**src/rtl/rf_port_sched.sv**
```systemverilog
// rf_port_sched: shares one 1W/1R register file (flopped read data) among
// REQ_N requesters. Writes and reads are arbitrated independently with
// round-robin priority. Read results return tagged with the requester id
// over a valid/ready channel. A write to the address being read in the same
// cycle is forwarded through a bypass register.
module rf_port_sched #(
    parameter  int W     = 32,
    parameter  int N     = 8,
    parameter  int REQ_N = 4,
    localparam int AW    = $clog2(N),
    localparam int IW    = $clog2(REQ_N)
) (
    input  logic                         clk,
    input  logic                         rst,
    input  logic [REQ_N-1:0]             wr_req_vld,
    input  logic [REQ_N-1:0][AW-1:0]     wr_req_addr,
    input  logic [REQ_N-1:0][W-1:0]      wr_req_data,
    output logic [REQ_N-1:0]             wr_req_rdy,
    input  logic [REQ_N-1:0]             rd_req_vld,
    input  logic [REQ_N-1:0][AW-1:0]     rd_req_addr,
    output logic [REQ_N-1:0]             rd_req_rdy,
    output logic                         rsp_vld,
    output logic [IW-1:0]                rsp_id,
    output logic [W-1:0]                 rsp_data,
    input  logic                         rsp_rdy,
    output logic [AW-1:0]                rf_wa,
    output logic                         rf_wen,
    output logic [W-1:0]                 rf_wdata,
    output logic [AW-1:0]                rf_ra,
    output logic                         rf_ren,
    input  logic [W-1:0]                 rf_rdata
);

    // Round-robin search from ptr upward (mod REQ_N); returns {hit, index}.
    function automatic logic [IW:0] rr_pick(input logic [REQ_N-1:0] vld,
                                            input logic [IW-1:0]    ptr);
        logic [IW:0] res;
        int          c;
        res = '0;
        for (int k = 0; k < REQ_N; k++) begin
            c = (int'(ptr) + k) % REQ_N;
            if (!res[IW] && vld[c]) begin
                res = {1'b1, IW'(c)};
            end
        end
        return res;
    endfunction

    // Priority moves to the requester after the winner, wrapping at REQ_N-1.
    function automatic logic [IW-1:0] ptr_next(input logic [IW-1:0] idx);
        return (idx == IW'(REQ_N - 1)) ? '0 : idx + IW'(1);
    endfunction

    logic [IW-1:0] r_wr_ptr;
    logic [IW-1:0] r_rd_ptr;
    logic          r_rsp_vld;
    logic [IW-1:0] r_rsp_id;
    logic          r_byp_flg;
    logic [W-1:0]  r_byp_data;

    logic [IW:0]   w_wr_pick;
    logic [IW:0]   w_rd_pick;
    logic          w_wr_hit;
    logic          w_rd_hit;
    logic [IW-1:0] w_wr_idx;
    logic [IW-1:0] w_rd_idx;
    logic          w_slot_free;
    logic          w_byp_hit;

    assign w_wr_pick   = rr_pick(wr_req_vld, r_wr_ptr);
    assign w_wr_hit    = w_wr_pick[IW];
    assign w_wr_idx    = w_wr_pick[IW-1:0];

    // A read may issue only if the response slot is empty or draining now.
    assign w_slot_free = !r_rsp_vld || rsp_rdy;
    assign w_rd_pick   = rr_pick(rd_req_vld, r_rd_ptr);
    assign w_rd_hit    = w_rd_pick[IW] && w_slot_free;
    assign w_rd_idx    = w_rd_pick[IW-1:0];

    assign rf_wen      = w_wr_hit;
    assign rf_wa       = wr_req_addr[w_wr_idx];
    assign rf_wdata    = wr_req_data[w_wr_idx];
    assign rf_ren      = w_rd_hit;
    assign rf_ra       = rd_req_addr[w_rd_idx];

    // The array returns the pre-write value on a same-cycle collision.
    assign w_byp_hit   = w_rd_hit && w_wr_hit && (rf_ra == rf_wa);

    // One-hot grant vectors for the two arbiters.
    always_comb begin
        wr_req_rdy = '0;
        rd_req_rdy = '0;
        if (w_wr_hit) wr_req_rdy[w_wr_idx] = 1'b1;
        if (w_rd_hit) rd_req_rdy[w_rd_idx] = 1'b1;
    end

    // Round-robin pointers advance past each winner, hold when idle.
    always_ff @(posedge clk or negedge rst) begin
        if (!rst) begin
            r_wr_ptr <= '0;
            r_rd_ptr <= '0;
        end else begin
            if (w_wr_hit) r_wr_ptr <= ptr_next(w_wr_idx);
            if (w_rd_hit) r_rd_ptr <= ptr_next(w_rd_idx);
        end
    end

    // Response slot: load on issue, clear on accept without refill, else hold.
    always_ff @(posedge clk or negedge rst) begin
        if (!rst) begin
            r_rsp_vld <= 1'b0;
            r_rsp_id  <= '0;
            r_byp_flg <= 1'b0;
        end else if (w_rd_hit) begin
            r_rsp_vld <= 1'b1;
            r_rsp_id  <= w_rd_idx;
            r_byp_flg <= w_byp_hit;
        end else if (rsp_rdy) begin
            r_rsp_vld <= 1'b0;
        end
    end

    // Bypass data capture; only meaningful while r_byp_flg is set.
    always_ff @(posedge clk) begin
        if (w_byp_hit) r_byp_data <= rf_wdata;
    end

    assign rsp_vld  = r_rsp_vld;
    assign rsp_id   = r_rsp_id;
    assign rsp_data = r_byp_flg ? r_byp_data : rf_rdata;

endmodule

```
**config.mk**
```make
export PLATFORM = asap7
export DESIGN_NAME = rf_port_sched
export DESIGN_NICKNAME = d
export VERILOG_FILES = /design/src/rtl/rf_port_sched.sv
export SDC_FILE = /design/constraint.sdc
export NUM_CORES = 1
export LEC_CHECK = 0
export BUFFER_PORTS_ARGS = -buffer_cell BUFx3_ASAP7_75t_R
export CAP_MARGIN = 25
export CORE_ASPECT_RATIO = 0.7
export CORE_MARGIN = 1.2
export CORE_UTILIZATION = 47
export CORNER = BC
export CTS_BUF_LIST = BUFx4_ASAP7_75t_R BUFx8_ASAP7_75t_R
export DETAILED_ROUTE_END_ITERATION = 8
export GPL_TIMING_DRIVEN = 0
export PLACE_DENSITY_LB_ADDON = 0.08
export SETUP_SLACK_MARGIN = 50.0
export SYNTH_ARGS = -nofsm -noshare
export SYNTH_HDL_FRONTEND = slang
export SYNTH_SLANG_ARGS = --single-unit
```
**constraint.sdc**
```tcl
# times in ps, capacitances in fF
create_clock -name clk -period 335 [get_ports clk]
set_input_delay 33.5 -clock clk [delete_from_list [all_inputs] [get_ports clk]]
set_output_delay 33.5 -clock clk [all_outputs]
set_load 2 [all_outputs]
```
**asap7_excerpts/config.mk**
```make
# From asap7/config.mk (excerpt)
# A value set with ?= is a default, which the design's own settings replace.
export DONT_USE_CELLS          = *x1p*_ASAP7* *xp*_ASAP7*
export DONT_USE_CELLS          += SDF* ICG*
export IO_PLACER_H             ?= M4
export IO_PLACER_V             ?= M5
export MIN_ROUTING_LAYER       ?= M2
export MIN_CLK_ROUTING_LAYER   ?= M4
export MAX_ROUTING_LAYER       ?= M7
```
**asap7_excerpts/tech.lef**
```lef
# From asap7/lef/asap7_tech_1x_201209.lef (excerpt)
LAYER M2
  TYPE ROUTING ;
  DIRECTION HORIZONTAL ;
  WIDTH 0.018 ;
  PITCH 0.045 0.036 ;
END M2
LAYER M3
  TYPE ROUTING ;
  DIRECTION VERTICAL ;
  PITCH 0.036 ;
  WIDTH 0.018 ;
END M3
LAYER M4
  TYPE ROUTING ;
  DIRECTION HORIZONTAL ;
  PITCH 0.048 ;
  WIDTH 0.024 ;
END M4
LAYER M5
  TYPE ROUTING ;
  DIRECTION VERTICAL ;
  PITCH 0.048 ;
  WIDTH 0.024 ;
END M5
LAYER M6
  TYPE ROUTING ;
  DIRECTION HORIZONTAL ;
  PITCH 0.064 ;
  WIDTH 0.032 ;
END M6
LAYER M7
  TYPE ROUTING ;
  DIRECTION VERTICAL ;
  PITCH 0.064 ;
  WIDTH 0.032 ;
  TYPE ROUTING ;
  DIRECTION VERTICAL ;
END M7
# From asap7/lef/asap7sc7p5t_28_R_1x_220121a.lef (excerpt)
SITE asap7sc7p5t
  CLASS CORE ;
  SIZE 0.054 BY 0.270 ;
END asap7sc7p5t
```
**asap7_excerpts/setRC.tcl**
```tcl
# From asap7/setRC.tcl (excerpt)
# kohm/um and fF/um, for estimates until the routed wires are extracted.
set_layer_rc -layer M2 -resistance 4.62311E-02 -capacitance 1.84542E-01
set_layer_rc -layer M3 -resistance 3.63251E-02 -capacitance 1.53955E-01
set_layer_rc -layer M4 -resistance 2.03083E-02 -capacitance 1.89434E-01
set_layer_rc -layer M5 -resistance 1.93005E-02 -capacitance 1.71593E-01
set_layer_rc -layer M6 -resistance 1.18619E-02 -capacitance 1.76146E-01
set_layer_rc -layer M7 -resistance 1.25311E-02 -capacitance 1.47030E-01
set_wire_rc -signal -resistance 3.23151E-02 -capacitance 1.73323E-01
set_wire_rc -clock -resistance 5.13971E-02 -capacitance 1.44549E-01
```
**asap7_excerpts/cells.lib**
```liberty
/* An excerpt, not the whole library; the values are those that the flow read. It holds, for a
   selection of cell families, the type with the most total area after synthesis. It also covers
   part of the worst setup path after layout. Delay tables are given for some arcs of that path, cut
   to the rows and columns near its slews and loads. Of an arc's conditions, only those that set its
   delay on the path are kept. Units and nominal conditions, the same in each file, are given once.
   Everything else is left out. */
/* asap7/lib/NLDM/asap7sc7p5t_AO_RVT_FF_nldm_211120.lib.gz */
library (asap7sc7p5t_AO_RVT_FF_nldm_211120) {
  delay_model : table_lookup;
  capacitive_load_unit (1,ff);
  leakage_power_unit : "1pW";
  time_unit : "1ps";
  voltage_unit : "1V";
  input_threshold_pct_fall : 50;
  input_threshold_pct_rise : 50;
  nom_temperature : 0;
  nom_voltage : 0.77;
  output_threshold_pct_fall : 50;
  output_threshold_pct_rise : 50;
  slew_lower_threshold_pct_fall : 10;
  slew_lower_threshold_pct_rise : 10;
  slew_upper_threshold_pct_fall : 90;
  slew_upper_threshold_pct_rise : 90;
  operating_conditions (PVT_0P77V_0C) {
    process : 1;
    temperature : 0;
    voltage : 0.77;
  }
  lu_table_template (delay_template_7x7_x1) {
    variable_1 : input_net_transition;
    variable_2 : total_output_net_capacitance;
  }
  cell (AO21x1_ASAP7_75t_R) {
    area : 0.08748;
    leakage_power () {
      value : 82.0151;
    }
    pin (Y) {
      direction : output;
      function : "(A1 * A2) + (B)";
    }
    pin (A1) {
      direction : input;
      capacitance : 0.620008;
      rise_capacitance : 0.620008;
      fall_capacitance : 0.611597;
    }
    pin (A2) {
      direction : input;
      capacitance : 0.634173;
      rise_capacitance : 0.634173;
      fall_capacitance : 0.634001;
    }
    pin (B) {
      direction : input;
      capacitance : 0.634463;
      rise_capacitance : 0.626818;
      fall_capacitance : 0.634463;
    }
  }
  cell (AO221x1_ASAP7_75t_R) {
    area : 0.1458;
    pin (Y) {
      direction : output;
      function : "(A1 * A2) + (B1 * B2) + (C)";
      timing () {
        related_pin : "A2";
        timing_sense : positive_unate;
        timing_type : combinational;
        when : "(A1 * B1 * !B2 * !C)";
        cell_fall (delay_template_7x7_x1) {
          index_1 ("10, 20");
          index_2 ("0.72, 1.44, 2.88");
          values ( \
            "22.137, 24.7101, 28.9707", \
            "23.9489, 26.5192, 30.7742" \
          );
        }
      }
    }
    pin (A1) {
      direction : input;
      capacitance : 0.524398;
      rise_capacitance : 0.51688;
      fall_capacitance : 0.524398;
    }
    pin (A2) {
      direction : input;
      capacitance : 0.490212;
      rise_capacitance : 0.487368;
      fall_capacitance : 0.490212;
    }
    pin (B1) {
      direction : input;
      capacitance : 0.570435;
      rise_capacitance : 0.570421;
      fall_capacitance : 0.570435;
    }
    pin (B2) {
      direction : input;
      capacitance : 0.537586;
      rise_capacitance : 0.537586;
      fall_capacitance : 0.532511;
    }
    pin (C) {
      direction : input;
      capacitance : 0.534412;
      rise_capacitance : 0.526688;
      fall_capacitance : 0.534412;
    }
  }
}
/* asap7/lib/NLDM/asap7sc7p5t_INVBUF_RVT_FF_nldm_220122.lib.gz */
library (asap7sc7p5t_INVBUF_RVT_FF_nldm_211120) {
  lu_table_template (delay_template_7x7_x1) {
    variable_1 : input_net_transition;
    variable_2 : total_output_net_capacitance;
  }
  cell (BUFx3_ASAP7_75t_R) {
    area : 0.08748;
    pin (Y) {
      direction : output;
      function : "A";
      timing () {
        related_pin : "A";
        timing_sense : positive_unate;
        timing_type : combinational;
        cell_fall (delay_template_7x7_x1) {
          index_1 ("10, 20");
          index_2 ("2.88, 5.76");
          values ( \
            "15.4008, 18.1104", \
            "18.4813, 21.196" \
          );
        }
      }
    }
    pin (A) {
      direction : input;
      capacitance : 0.693513;
      rise_capacitance : 0.693366;
      fall_capacitance : 0.693513;
    }
  }
}
/* asap7/lib/NLDM/asap7sc7p5t_OA_RVT_FF_nldm_211120.lib.gz */
library (asap7sc7p5t_OA_RVT_FF_nldm_211120) {
  cell (OA21x2_ASAP7_75t_R) {
    area : 0.10206;
    leakage_power () {
      value : 118.393;
    }
    pin (Y) {
      direction : output;
      function : "(A1 * B) + (A2 * B)";
    }
    pin (A1) {
      direction : input;
      capacitance : 0.618357;
      rise_capacitance : 0.61012;
      fall_capacitance : 0.618357;
    }
    pin (A2) {
      direction : input;
      capacitance : 0.64849;
      rise_capacitance : 0.64849;
      fall_capacitance : 0.648421;
    }
    pin (B) {
      direction : input;
      capacitance : 0.636321;
      rise_capacitance : 0.636321;
      fall_capacitance : 0.629252;
    }
  }
}
/* asap7/lib/NLDM/asap7sc7p5t_SIMPLE_RVT_FF_nldm_211120.lib.gz */
library (asap7sc7p5t_SIMPLE_RVT_FF_nldm_250407) {
  lu_table_template (delay_template_7x7) {
    variable_1 : input_net_transition;
    variable_2 : total_output_net_capacitance;
  }
  cell (AND2x2_ASAP7_75t_R) {
    area : 0.08748;
    cell_leakage_power : 91.3895;
    leakage_power () {
      value : 91.3895;
    }
    pin (Y) {
      direction : output;
      function : "(A * B)";
    }
    pin (A) {
      direction : input;
      capacitance : 0.565527;
      rise_capacitance : 0.565527;
      fall_capacitance : 0.554236;
    }
    pin (B) {
      direction : input;
      capacitance : 0.577011;
      rise_capacitance : 0.576139;
      fall_capacitance : 0.577011;
    }
  }
  cell (AND2x4_ASAP7_75t_R) {
    area : 0.1458;
    pin (Y) {
      direction : output;
      function : "(A * B)";
      timing () {
        related_pin : "B";
        timing_sense : positive_unate;
        timing_type : combinational;
        cell_fall (delay_template_7x7) {
          index_1 ("5, 10");
          index_2 ("2.88, 5.76");
          values ( \
            "13.4097, 15.6306", \
            "15.0591, 17.2763" \
          );
        }
      }
    }
    pin (A) {
      direction : input;
      capacitance : 1.12829;
      rise_capacitance : 1.12829;
      fall_capacitance : 1.10568;
    }
    pin (B) {
      direction : input;
      capacitance : 1.0873;
      rise_capacitance : 1.08537;
      fall_capacitance : 1.0873;
    }
  }
  cell (OR5x1_ASAP7_75t_R) {
    area : 0.11664;
    cell_leakage_power : 60.5018;
    leakage_power () {
      value : 60.5018;
    }
    pin (Y) {
      direction : output;
      function : "(A) + (B) + (C) + (D) + (E)";
    }
    pin (A) {
      direction : input;
      capacitance : 0.56734;
      rise_capacitance : 0.56734;
      fall_capacitance : 0.565436;
    }
    pin (B) {
      direction : input;
      capacitance : 0.522478;
      rise_capacitance : 0.511084;
      fall_capacitance : 0.522478;
    }
    pin (C) {
      direction : input;
      capacitance : 0.520474;
      rise_capacitance : 0.508527;
      fall_capacitance : 0.520474;
    }
    pin (D) {
      direction : input;
      capacitance : 0.52088;
      rise_capacitance : 0.508005;
      fall_capacitance : 0.52088;
    }
    pin (E) {
      direction : input;
      capacitance : 0.561649;
      rise_capacitance : 0.547954;
      fall_capacitance : 0.561649;
    }
  }
  cell (XOR2x2_ASAP7_75t_R) {
    area : 0.16038;
    pin (Y) {
      direction : output;
      function : "(A * !B) + (!A * B)";
      timing () {
        related_pin : "A";
        timing_sense : non_unate;
        timing_type : combinational;
        cell_rise (delay_template_7x7) {
          index_1 ("5, 10, 20");
          index_2 ("1.44, 2.88");
          values ( \
            "23.4709, 26.0977", \
            "24.9618, 27.5928", \
            "27.5547, 30.1879" \
          );
        }
      }
    }
    pin (A) {
      direction : input;
      capacitance : 0.995826;
      rise_capacitance : 0.918719;
      fall_capacitance : 0.995826;
    }
    pin (B) {
      direction : input;
      capacitance : 1.08174;
      rise_capacitance : 1.08174;
      fall_capacitance : 1.0752;
    }
  }
}
/* asap7/lib/NLDM/asap7sc7p5t_SEQ_RVT_FF_nldm_220123.lib */
library (asap7sc7p5t_SEQ_RVT_FF_nldm_220123) {
  lu_table_template (delay_template_7x7) {
    variable_1 : input_net_transition;
    variable_2 : total_output_net_capacitance;
  }
  cell (DFFASRHQNx1_ASAP7_75t_R) {
    area : 0.37908;
    pin (QN) {
      direction : output;
      function : "IQN";
      timing () {
        related_pin : "CLK";
        timing_sense : non_unate;
        timing_type : rising_edge;
        cell_fall (delay_template_7x7) {
          index_1 ("10, 20");
          index_2 ("1.44, 2.88");
          values ( \
            "41.9779, 48.2945", \
            "44.7739, 51.0991" \
          );
        }
      }
    }
    pin (CLK) {
      direction : input;
      capacitance : 0.503152;
      rise_capacitance : 0.503152;
      fall_capacitance : 0.502958;
    }
    pin (D) {
      direction : input;
      capacitance : 0.623429;
      rise_capacitance : 0.623429;
      fall_capacitance : 0.620511;
    }
    pin (RESETN) {
      direction : input;
      capacitance : 0.802909;
      rise_capacitance : 0.802909;
      fall_capacitance : 0.800303;
    }
    pin (SETN) {
      direction : input;
      capacitance : 1.16446;
      rise_capacitance : 1.16211;
      fall_capacitance : 1.16446;
    }
    ff (IQN,IQNN) {
      clear : "!SETN";
      clocked_on : "CLK";
      next_state : "!D";
      preset : "!RESETN";
    }
  }
  cell (DFFHQNx1_ASAP7_75t_R) {
    area : 0.2916;
    leakage_power () {
      value : 150.698;
    }
    pin (QN) {
      direction : output;
      function : "IQN";
    }
    pin (CLK) {
      direction : input;
      capacitance : 0.52201;
      rise_capacitance : 0.517449;
      fall_capacitance : 0.52201;
    }
    pin (D) {
      direction : input;
      capacitance : 0.62135;
      rise_capacitance : 0.62135;
      fall_capacitance : 0.619256;
    }
    ff (IQN,IQNN) {
      clocked_on : "CLK";
      next_state : "!D";
    }
  }
}
```
# [After elaboration in Yosys (flattened, before gate mapping)]
# Index checks and enable logic that the tools add are counted.
# Widths: inputs -> output; s select.
[classes] eq_ne=3 n_mux=47 add_sub_neg=8 n_bitwise=6 n_reduce_logical=26 n_lt_le_gt_ge=12
[op_table] operator="$bmux 32 s2" n=1
[op_table] operator="$mux 32" n=2
[op_table] operator="$mux 3" n=10
[op_table] operator="$lt 3x4->1 const B" n=6
[op_table] operator="$mux 1" n=18
[op_table] operator="$bmux 1 s2" n=8
[op_table] operator="$bmux 3 s2" n=2
[op_table] operator="$lt 2x3->1 const B" n=4
[op_table] operator="$reduce_or 2->1" n=6
[op_table] operator="$logic_and 1x1->1" n=11
[op_table] operator="$add 2x1->2 const B" n=4
[op_table] operator="$add 2x2->2 const B" n=4
[op_table] operator="$mux 4" n=2
[op_table] operator="$logic_not 1->1" n=7
[op_table] operator="$and 1x1->1 const A" n=6
[op_table] operator="$demux 1 s2" n=2
[op_table] operator="$eq 2x2->1 const B" n=2
[op_table] operator="$ge 2x1->1 const B" n=2
[op_table] operator="$mux 2" n=2
[op_table] operator="$eq 3x3->1" n=1
[op_table] operator="$reduce_bool 2->1" n=1
[op_table] operator="$logic_or 1x1->1" n=1
[totals] regBits=40 in_bits=195 out_inout_bits=83 wordCells=108

# [Logic depth before layout (Yosys ltp)]
[depth] word_depth=19 mapped_depth=12 ltp_nobuf=8

# [Least setup slack after synthesis]
# Ideal clock, no wire load.
[synth_path] path_type="flip-flop to flip-flop" from="reg r_wr_ptr[1]" to="reg r_byp_data[10]" t_required_ps=320.0 t_arrival_ps=278.7 path_stages_with_launch=13 setup_time_ps=15.0 synth_period_minus_slack_ps=293.8 setup_slack_ps=41.2 n_path_buf=4 cell_sequence="DFFASRHQNx1 BUFx6f AND2x4 AO21x1 AO221x1 BUFx6f AND3x1 OR4x1 BUFx6f XOR2x2 AND5x2 BUFx4f OA21x2"
[synth_via] elab_chain_len=16 elab_cells_between_ends=31
[synth_lines] element="start: declaration" line_no="54" rtl="logic [IW-1:0] r_wr_ptr;"
[synth_lines] element="start signal: assignment" line_no="103" rtl="if (w_wr_hit) r_wr_ptr <= ptr_next(w_wr_idx);"
[synth_lines] element="$add 2x1->2 or $bmux 1 s2 (tied branches)" line_no="41, 42"
[synth_lines] element="$bmux 1 s2 or $mux 1 (tied branches)" line_no="42" rtl="if (!res[IW] && vld[c]) begin"
[synth_lines] element="$mux 1 (implied by the code) or $mux 3 (tied branches)" line_no="42"
[synth_lines] element="$mux 1 (implied by the code) or $logic_not 1->1 (tied branches)" line_no="42"
[synth_lines] element="$logic_and 1x1->1" line_no="42"
[synth_lines] element="$mux 3" line_no="42"
[synth_lines] element="$logic_not 1->1" line_no="42"
[synth_lines] element="$logic_and 1x1->1" line_no="42"
[synth_lines] element="$mux 3" line_no="42"
[synth_lines] element="$logic_not 1->1" line_no="42"
[synth_lines] element="$logic_and 1x1->1" line_no="42"
[synth_lines] element="$mux 3 (*)" line_no="42"
[synth_lines] element="$bmux 3 s2 (*)" line_no="81" rtl="assign rf_wa = wr_req_addr[w_wr_idx];"
[synth_lines] element="$mux 3 (implied by the code) (*)" line_no="81"
[synth_lines] element="via rf_wa[1]" line_no="26" rtl="output logic [AW-1:0] rf_wa,"
[synth_lines] element="$eq 3x3->1 (*)" line_no="87" rtl="assign w_byp_hit = w_rd_hit && w_wr_hit && (rf_ra == rf_wa);"
[synth_lines] element="$logic_and 1x1->1 (*)" line_no="87"
[synth_lines] element="end signal: assignment" line_no="125" rtl="if (w_byp_hit) r_byp_data <= rf_wdata;"
[synth_lines] element="end: declaration" line_no="59" rtl="logic [W-1:0] r_byp_data;"
# The timed path passes the listed nets; every way through them passes the cells marked *. The select of a mux whose other input is x is not followed.
# A chain may end at the register's enable or synchronous reset.

# [Worst setup path in the final report]
[layout_path] from="reg r_wr_ptr[1]" to="reg r_byp_data[17]"
[layout_via] elab_chain_len=16 elab_cells_between_ends=31
[layout_lines] element="$add 2x1->2 or $bmux 1 s2 (tied branches)" line_no="41, 42"
[layout_lines] element="$bmux 1 s2 or $mux 1 (tied branches)" line_no="42"
[layout_lines] element="$mux 1 (implied by the code) or $mux 3 (tied branches)" line_no="42"
[layout_lines] element="$mux 1 (implied by the code) or $logic_not 1->1 (tied branches)" line_no="42"
[layout_lines] element="$logic_and 1x1->1" line_no="42"
[layout_lines] element="$mux 3" line_no="42"
[layout_lines] element="$logic_not 1->1" line_no="42"
[layout_lines] element="$logic_and 1x1->1" line_no="42"
[layout_lines] element="$mux 3" line_no="42"
[layout_lines] element="$logic_not 1->1" line_no="42"
[layout_lines] element="$logic_and 1x1->1" line_no="42"
[layout_lines] element="$mux 3 (*)" line_no="42"
[layout_lines] element="$bmux 3 s2" line_no="81"
[layout_lines] element="$mux 3 (implied by the code)" line_no="81"
[layout_lines] element="$eq 3x3->1" line_no="87"
[layout_lines] element="$logic_and 1x1->1" line_no="87"
# Mark *: on every way between the ends. The rest lies on a longest branch, timed or not. The select of a mux whose other input is x is not followed.

# [The excerpt's cells in the synthesized netlist]
[synth_cell_usage] lib_cell="AND2x2" n=133 total_area_um2=11.635
[synth_cell_usage] lib_cell="DFFHQNx1" n=32 total_area_um2=9.331
[synth_cell_usage] lib_cell="OA21x2" n=68 total_area_um2=6.940
[synth_cell_usage] lib_cell="AO21x1" n=76 total_area_um2=6.648
[synth_cell_usage] lib_cell="OR5x1" n=32 total_area_um2=3.732
[synth_cell_usage] lib_cell="DFFASRHQNx1" n=8 total_area_um2=3.033
[synth_cell_usage] lib_cell="BUFx3" n=14 total_area_um2=1.225
[synth_cell_usage] lib_cell="XOR2x2" n=3 total_area_um2=0.481
[synth_cell_usage] lib_cell="AO221x1" n=2 total_area_um2=0.292
[synth_cell_usage] lib_cell="AND2x4" n=1 total_area_um2=0.146
[synth_cell_usage] lib_cell="other types (18)" n=191 total_area_um2=15.105
[synth_cell_usage] lib_cell="all cells" n=560 total_area_um2=58.568

# [Worst setup path after layout, arc by arc]
# Extracted parasitics: loads include the wires, and delays are computed at the effective capacitance, not at the whole load.
[layout_launch] path_type="flip-flop to flip-flop" launch_clock_arrival_ps=41.7
[layout_arcs] lib_cell="DFFASRHQNx1" pins="CLK->QN" edge_in_out="rise->fall" wire_delay_in_ps=0.0 input_transition_ps=18.1 output_load_fF=1.60 arc_delay_ps=44.8
[layout_arcs] lib_cell="BUFx6f" pins="A->Y" edge_in_out="fall->fall" wire_delay_in_ps=0.2 input_transition_ps=20.2 output_load_fF=5.01 arc_delay_ps=17.4
[layout_arcs] lib_cell="AND2x4" pins="B->Y" edge_in_out="fall->fall" wire_delay_in_ps=0.7 input_transition_ps=8.8 output_load_fF=1.57 arc_delay_ps=13.6
[layout_arcs] lib_cell="AO21x1" pins="B->Y" edge_in_out="fall->fall" wire_delay_in_ps=0.1 input_transition_ps=5.5 output_load_fF=1.81 arc_delay_ps=18.1
[layout_arcs] lib_cell="AO221x1" pins="A2->Y" edge_in_out="fall->fall" wire_delay_in_ps=0.3 input_transition_ps=12.7 output_load_fF=1.50 arc_delay_ps=25.3
[layout_arcs] lib_cell="BUFx6f" pins="A->Y" edge_in_out="fall->fall" wire_delay_in_ps=0.1 input_transition_ps=13.0 output_load_fF=8.71 arc_delay_ps=16.8
[layout_arcs] lib_cell="BUFx3" pins="A->Y" edge_in_out="fall->fall" wire_delay_in_ps=0.2 input_transition_ps=11.9 output_load_fF=3.33 arc_delay_ps=16.2
[layout_arcs] lib_cell="AND3x1" pins="C->Y" edge_in_out="fall->fall" wire_delay_in_ps=0.7 input_transition_ps=9.6 output_load_fF=0.86 arc_delay_ps=13.3
[layout_arcs] lib_cell="OR4x1" pins="C->Y" edge_in_out="fall->fall" wire_delay_in_ps=0.1 input_transition_ps=6.8 output_load_fF=1.46 arc_delay_ps=28.2
[layout_arcs] lib_cell="BUFx6f" pins="A->Y" edge_in_out="fall->fall" wire_delay_in_ps=0.1 input_transition_ps=13.9 output_load_fF=4.07 arc_delay_ps=15.1
[layout_arcs] lib_cell="XOR2x2" pins="A->Y" edge_in_out="fall->rise" wire_delay_in_ps=0.5 input_transition_ps=7.4 output_load_fF=1.20 arc_delay_ps=23.7
[layout_arcs] lib_cell="AND5x2" pins="A->Y" edge_in_out="rise->rise" wire_delay_in_ps=0.1 input_transition_ps=8.3 output_load_fF=6.32 arc_delay_ps=30.2
[layout_arcs] lib_cell="BUFx6f" pins="A->Y" edge_in_out="rise->rise" wire_delay_in_ps=1.1 input_transition_ps=28.3 output_load_fF=7.98 arc_delay_ps=18.9
[layout_arcs] lib_cell="OA21x2" pins="A2->Y" edge_in_out="rise->rise" wire_delay_in_ps=1.7 input_transition_ps=13.7 output_load_fF=0.87 arc_delay_ps=16.6
[layout_path_end] t_arrival_ps=346.1 t_required_ps=369.9 setup_slack_ps=23.8

==> impl_metrics.toml <==
[sta]
min_period_ps = 311
holdWs_ps = 4.36
relSlewSlack = 0.823
fmax_ghz = 3.21
tightestPinTransition_ps = 56.7
hold_viol_final = 0
period_share = 0.929
final.setup.tns_ps = 0
rsz0062_at_grt = "yes"
setup_violations = 0
skew_ps = 2.68
slew_viol_final = 0

[worst_setup_path]
timing.rr.end = "r_byp_data[17]$_DFFE_PP_"
rrSetupSlack_ps = 24
rr_startpoint = "r_wr_ptr[1]$_DFFE_PN0P_"
critical_path.max_fanout = 10
path_cells = "BUFx6f > AND2x4 > AO21x1 > AO221x1 > BUFx6f > BUFx3 > AND3x1 > OR4x1 > BUFx6f > XOR2x2 > AND5x2 > BUFx6f > OA21x2"
arrival_ps = 346
path_buf_inv = 5
cp-end-kind = "flip-flop"
rr_worst_depth = 13
path_class = "flip-flop to flip-flop"
cp_slowest_cell = "DFFASRHQNx1"
critical_path.max_stage_delay_ps = 45
crit_path_frequent_cell = "BUFx6f"
crit_cells = 13
crit_path_start_kind = "flip-flop"
crit_required_ps = 370
crit_family = "simple AND/OR/NAND/NOR gates"

[worst_hold_path]
hold_depth = 3
worstHoldEndpoint = "rsp_vld$_DFFE_PN0P_"
hp-start = "rsp_rdy"
min_path_type = "primary input to flip-flop"

[floorplan]
initial_core_util = 0.480
die_h_um = 11.7
ioPinCount = 278
dieArea_um2 = 185
fp.coreArea_um2 = 122
die_x_um = 15.7
num_rows = 34

[job]
maxCapViolations = 0

[global_routing]
grt_max_degree = 14
grt_pass1_wl_mm = 3.16
first_global_vias = 6367
overflow = 0
grt_use_total = 0.134

[synthesis]
syn_inst = 560
synth.yosys.warnings = 1
netlist_area_um2 = 58.6
yosysTopAreaCell = "AND2x2"
synth_top_area_share = 0.199
ys_seq_area_frac = 0.211
syn_avg_cell_area_um2 = 0.105
ys_seq_elements = 40
synth_area_leaders = "AND2x2 20%, DFFHQNx1 16%, OA21x2 12%"
synth_cell_types = 28

[placed_design]
port_buffers = 276
place_congestion = 0.620
dp_hpwl_mm = 1.81

[clocking]
path_clk_slew_ps = 19
numClockSinks = 40
cts_buffer_depth = 2
cts_tree = "done"
htree_levels = 2
cts_buffers = 5
root_buffer = "BUFx4"
clk_latency_ps = 43

[pwr]
power_leakage_nw = 66.6
p_switching_w = 0.000915
clkPwrFrac = 0.046
worst_ir_drop_vdd_uv = 6310
swShare = 0.384
sequentialPowerShare = 0.157
power_density_nw_per_um2 = 25700
p_int_w = 0.00146
comb_power_share = 0.797

[routing]
dr_total_vias = 6592
wire_per_inst_um = 2.23
routed_wirelength_mm = 2.14
drc = 0
postRouteAntennaNets = 0
vias_per_cell = 6.87
firstDrtPassIters = 4
first_iter_violations = 95

[finish]
layout_common_cells = "311 x BUFx3, 116 x AND2x2, 76 x AO21x1"
drive_gt1_frac = 0.661
num_antenna_cells = 0
final_common_cell = "BUFx3"
nNetsFinal = 1085
synthToLayoutAreaGrowth_pct = 58.2

[status]
status = "complete, no violations"
worst min-delay path, cell delays in order:
cell	delay (ps)
BUFx3	10
INVx1	4
AO21x1	13
worst max path at each step:
| stage | slack [ps] | endpoint | startpoint |
|---|---|---|---|
| after CTS | 27 | rf_wdata[5] | r_wr_ptr[1]$_DFFE_PN0P_ |
| after floorplan | 45 | r_byp_data[10]$_DFFE_PP_ | r_wr_ptr[1]$_DFFE_PN0P_ |
| after global routing | 18 | rf_wdata[0] | r_wr_ptr[1]$_DFFE_PN0P_ |
| final | 24 | r_byp_data[17]$_DFFE_PP_ | r_wr_ptr[1]$_DFFE_PN0P_ |
| after detailed placement | 28 | r_byp_data[22]$_DFFE_PP_ | r_rd_ptr[1]$_DFFE_PN0P_ |
| after global placement | 33 | r_byp_data[13]$_DFFE_PP_ | r_wr_ptr[1]$_DFFE_PN0P_ |
power groups by stage:
stage	clock network [W]	registers, W	logic [W]
2_1_floorplan	0	0.000379	0.00121
3_3_place_gp	0	0.000382	0.00162
3_5_place_dp	0	0.000383	0.00164
4_1_cts	0.000109	0.000374	0.00182
5_1_grt	0.000115	0.000378	0.00196
6_report	0.000109	0.000374	0.00190
metrics by stage:
step | cell area (um^2) | instances | total power [W] | setup slack [ps] | utilization
3_3_place_gp | 85.1 | 911 | 0.00200 | 32.5 | 0.698
3_5_place_dp | 85.1 | 911 | 0.00202 | 27.6 | 0.698
6_report | 92.6 | 959 | 0.00238 | 23.8 | 0.760
5_1_grt | 92.6 | 959 | 0.00245 | 17.7 | 0.760
2_1_floorplan | 59.0 | 567 | 0.00159 | 45.1 | -
4_1_cts | 90.5 | 949 | 0.00230 | 27.0 | 0.742
flip-flops by register name, indices dropped and copies added, names as in the netlist:
signal	cells
r_byp_data	32
r_byp_flg	1
r_rd_ptr	2
r_wr_ptr	2
rsp_id	2
rsp_vld	1
cell type report:
type | count | area, um^2
timing repair buffer | 316 | 28.6
clock inverter | 2 | 0.146
buffer | 53 | 5.89
inverter | 58 | 2.54
clock buffer | 6 | 0.612
tie | 8 | 0.350
fill | 631 | 29.3
multi-input combinational | 408 | 40.2
sequential | 40 | 12.4
tap | 68 | 1.98
cell usage after synthesis, drive strengths merged:
cell type and count:
AO221 2, NAND2 4, OA21 68, AND4 2
NOR2 2, BUF 53, TIEHI 1, OR4 6
OA211 3, AND2 134, OR5 32, AO21 76
DFFASRHQN 8, DFFHQN 32, AOI221 2, AOI21 1
XNOR2 4, OAI21 4, OR3 42, AND5 1
XOR2 3, INV 58, AND3 22
cells by family (layout without fill, tap and decap cells):
kind of cell | Yosys count | after routing | synth area share
other cells | 1 | 8 | 0.000747
xor+xnor | 7 | 7 | 0.0199
compound gates | 156 | 156 | 0.260
buf+inv | 111 | 435 | 0.120
simple gates | 245 | 245 | 0.388
flops | 40 | 40 | 0.211
timing repair:
action                                  4_1_cts  5_1_grt
pin swaps                                     3        6
hold buffers                                  2        0
cloned                                        1        3
endpoints found under the setup margin       74       74
setup buffers                                27        7
resized for setup                            45       30
hold endpoints to repair                      8        0
per-layer routing:
layer | routed length, um | GRT usage | vias up
M1 | - | - | 2560
M2 | 705 | 0.282 | 3267
M3 | 875 | 0.243 | 595
M4 | 374 | 0.0773 | 166
M5 | 178 | 0.0608 | 2
M6 | 0 | 0 | 2
M7 | 1 | 0 | -
No activity file was read; power rests on OpenSTA's default activity.
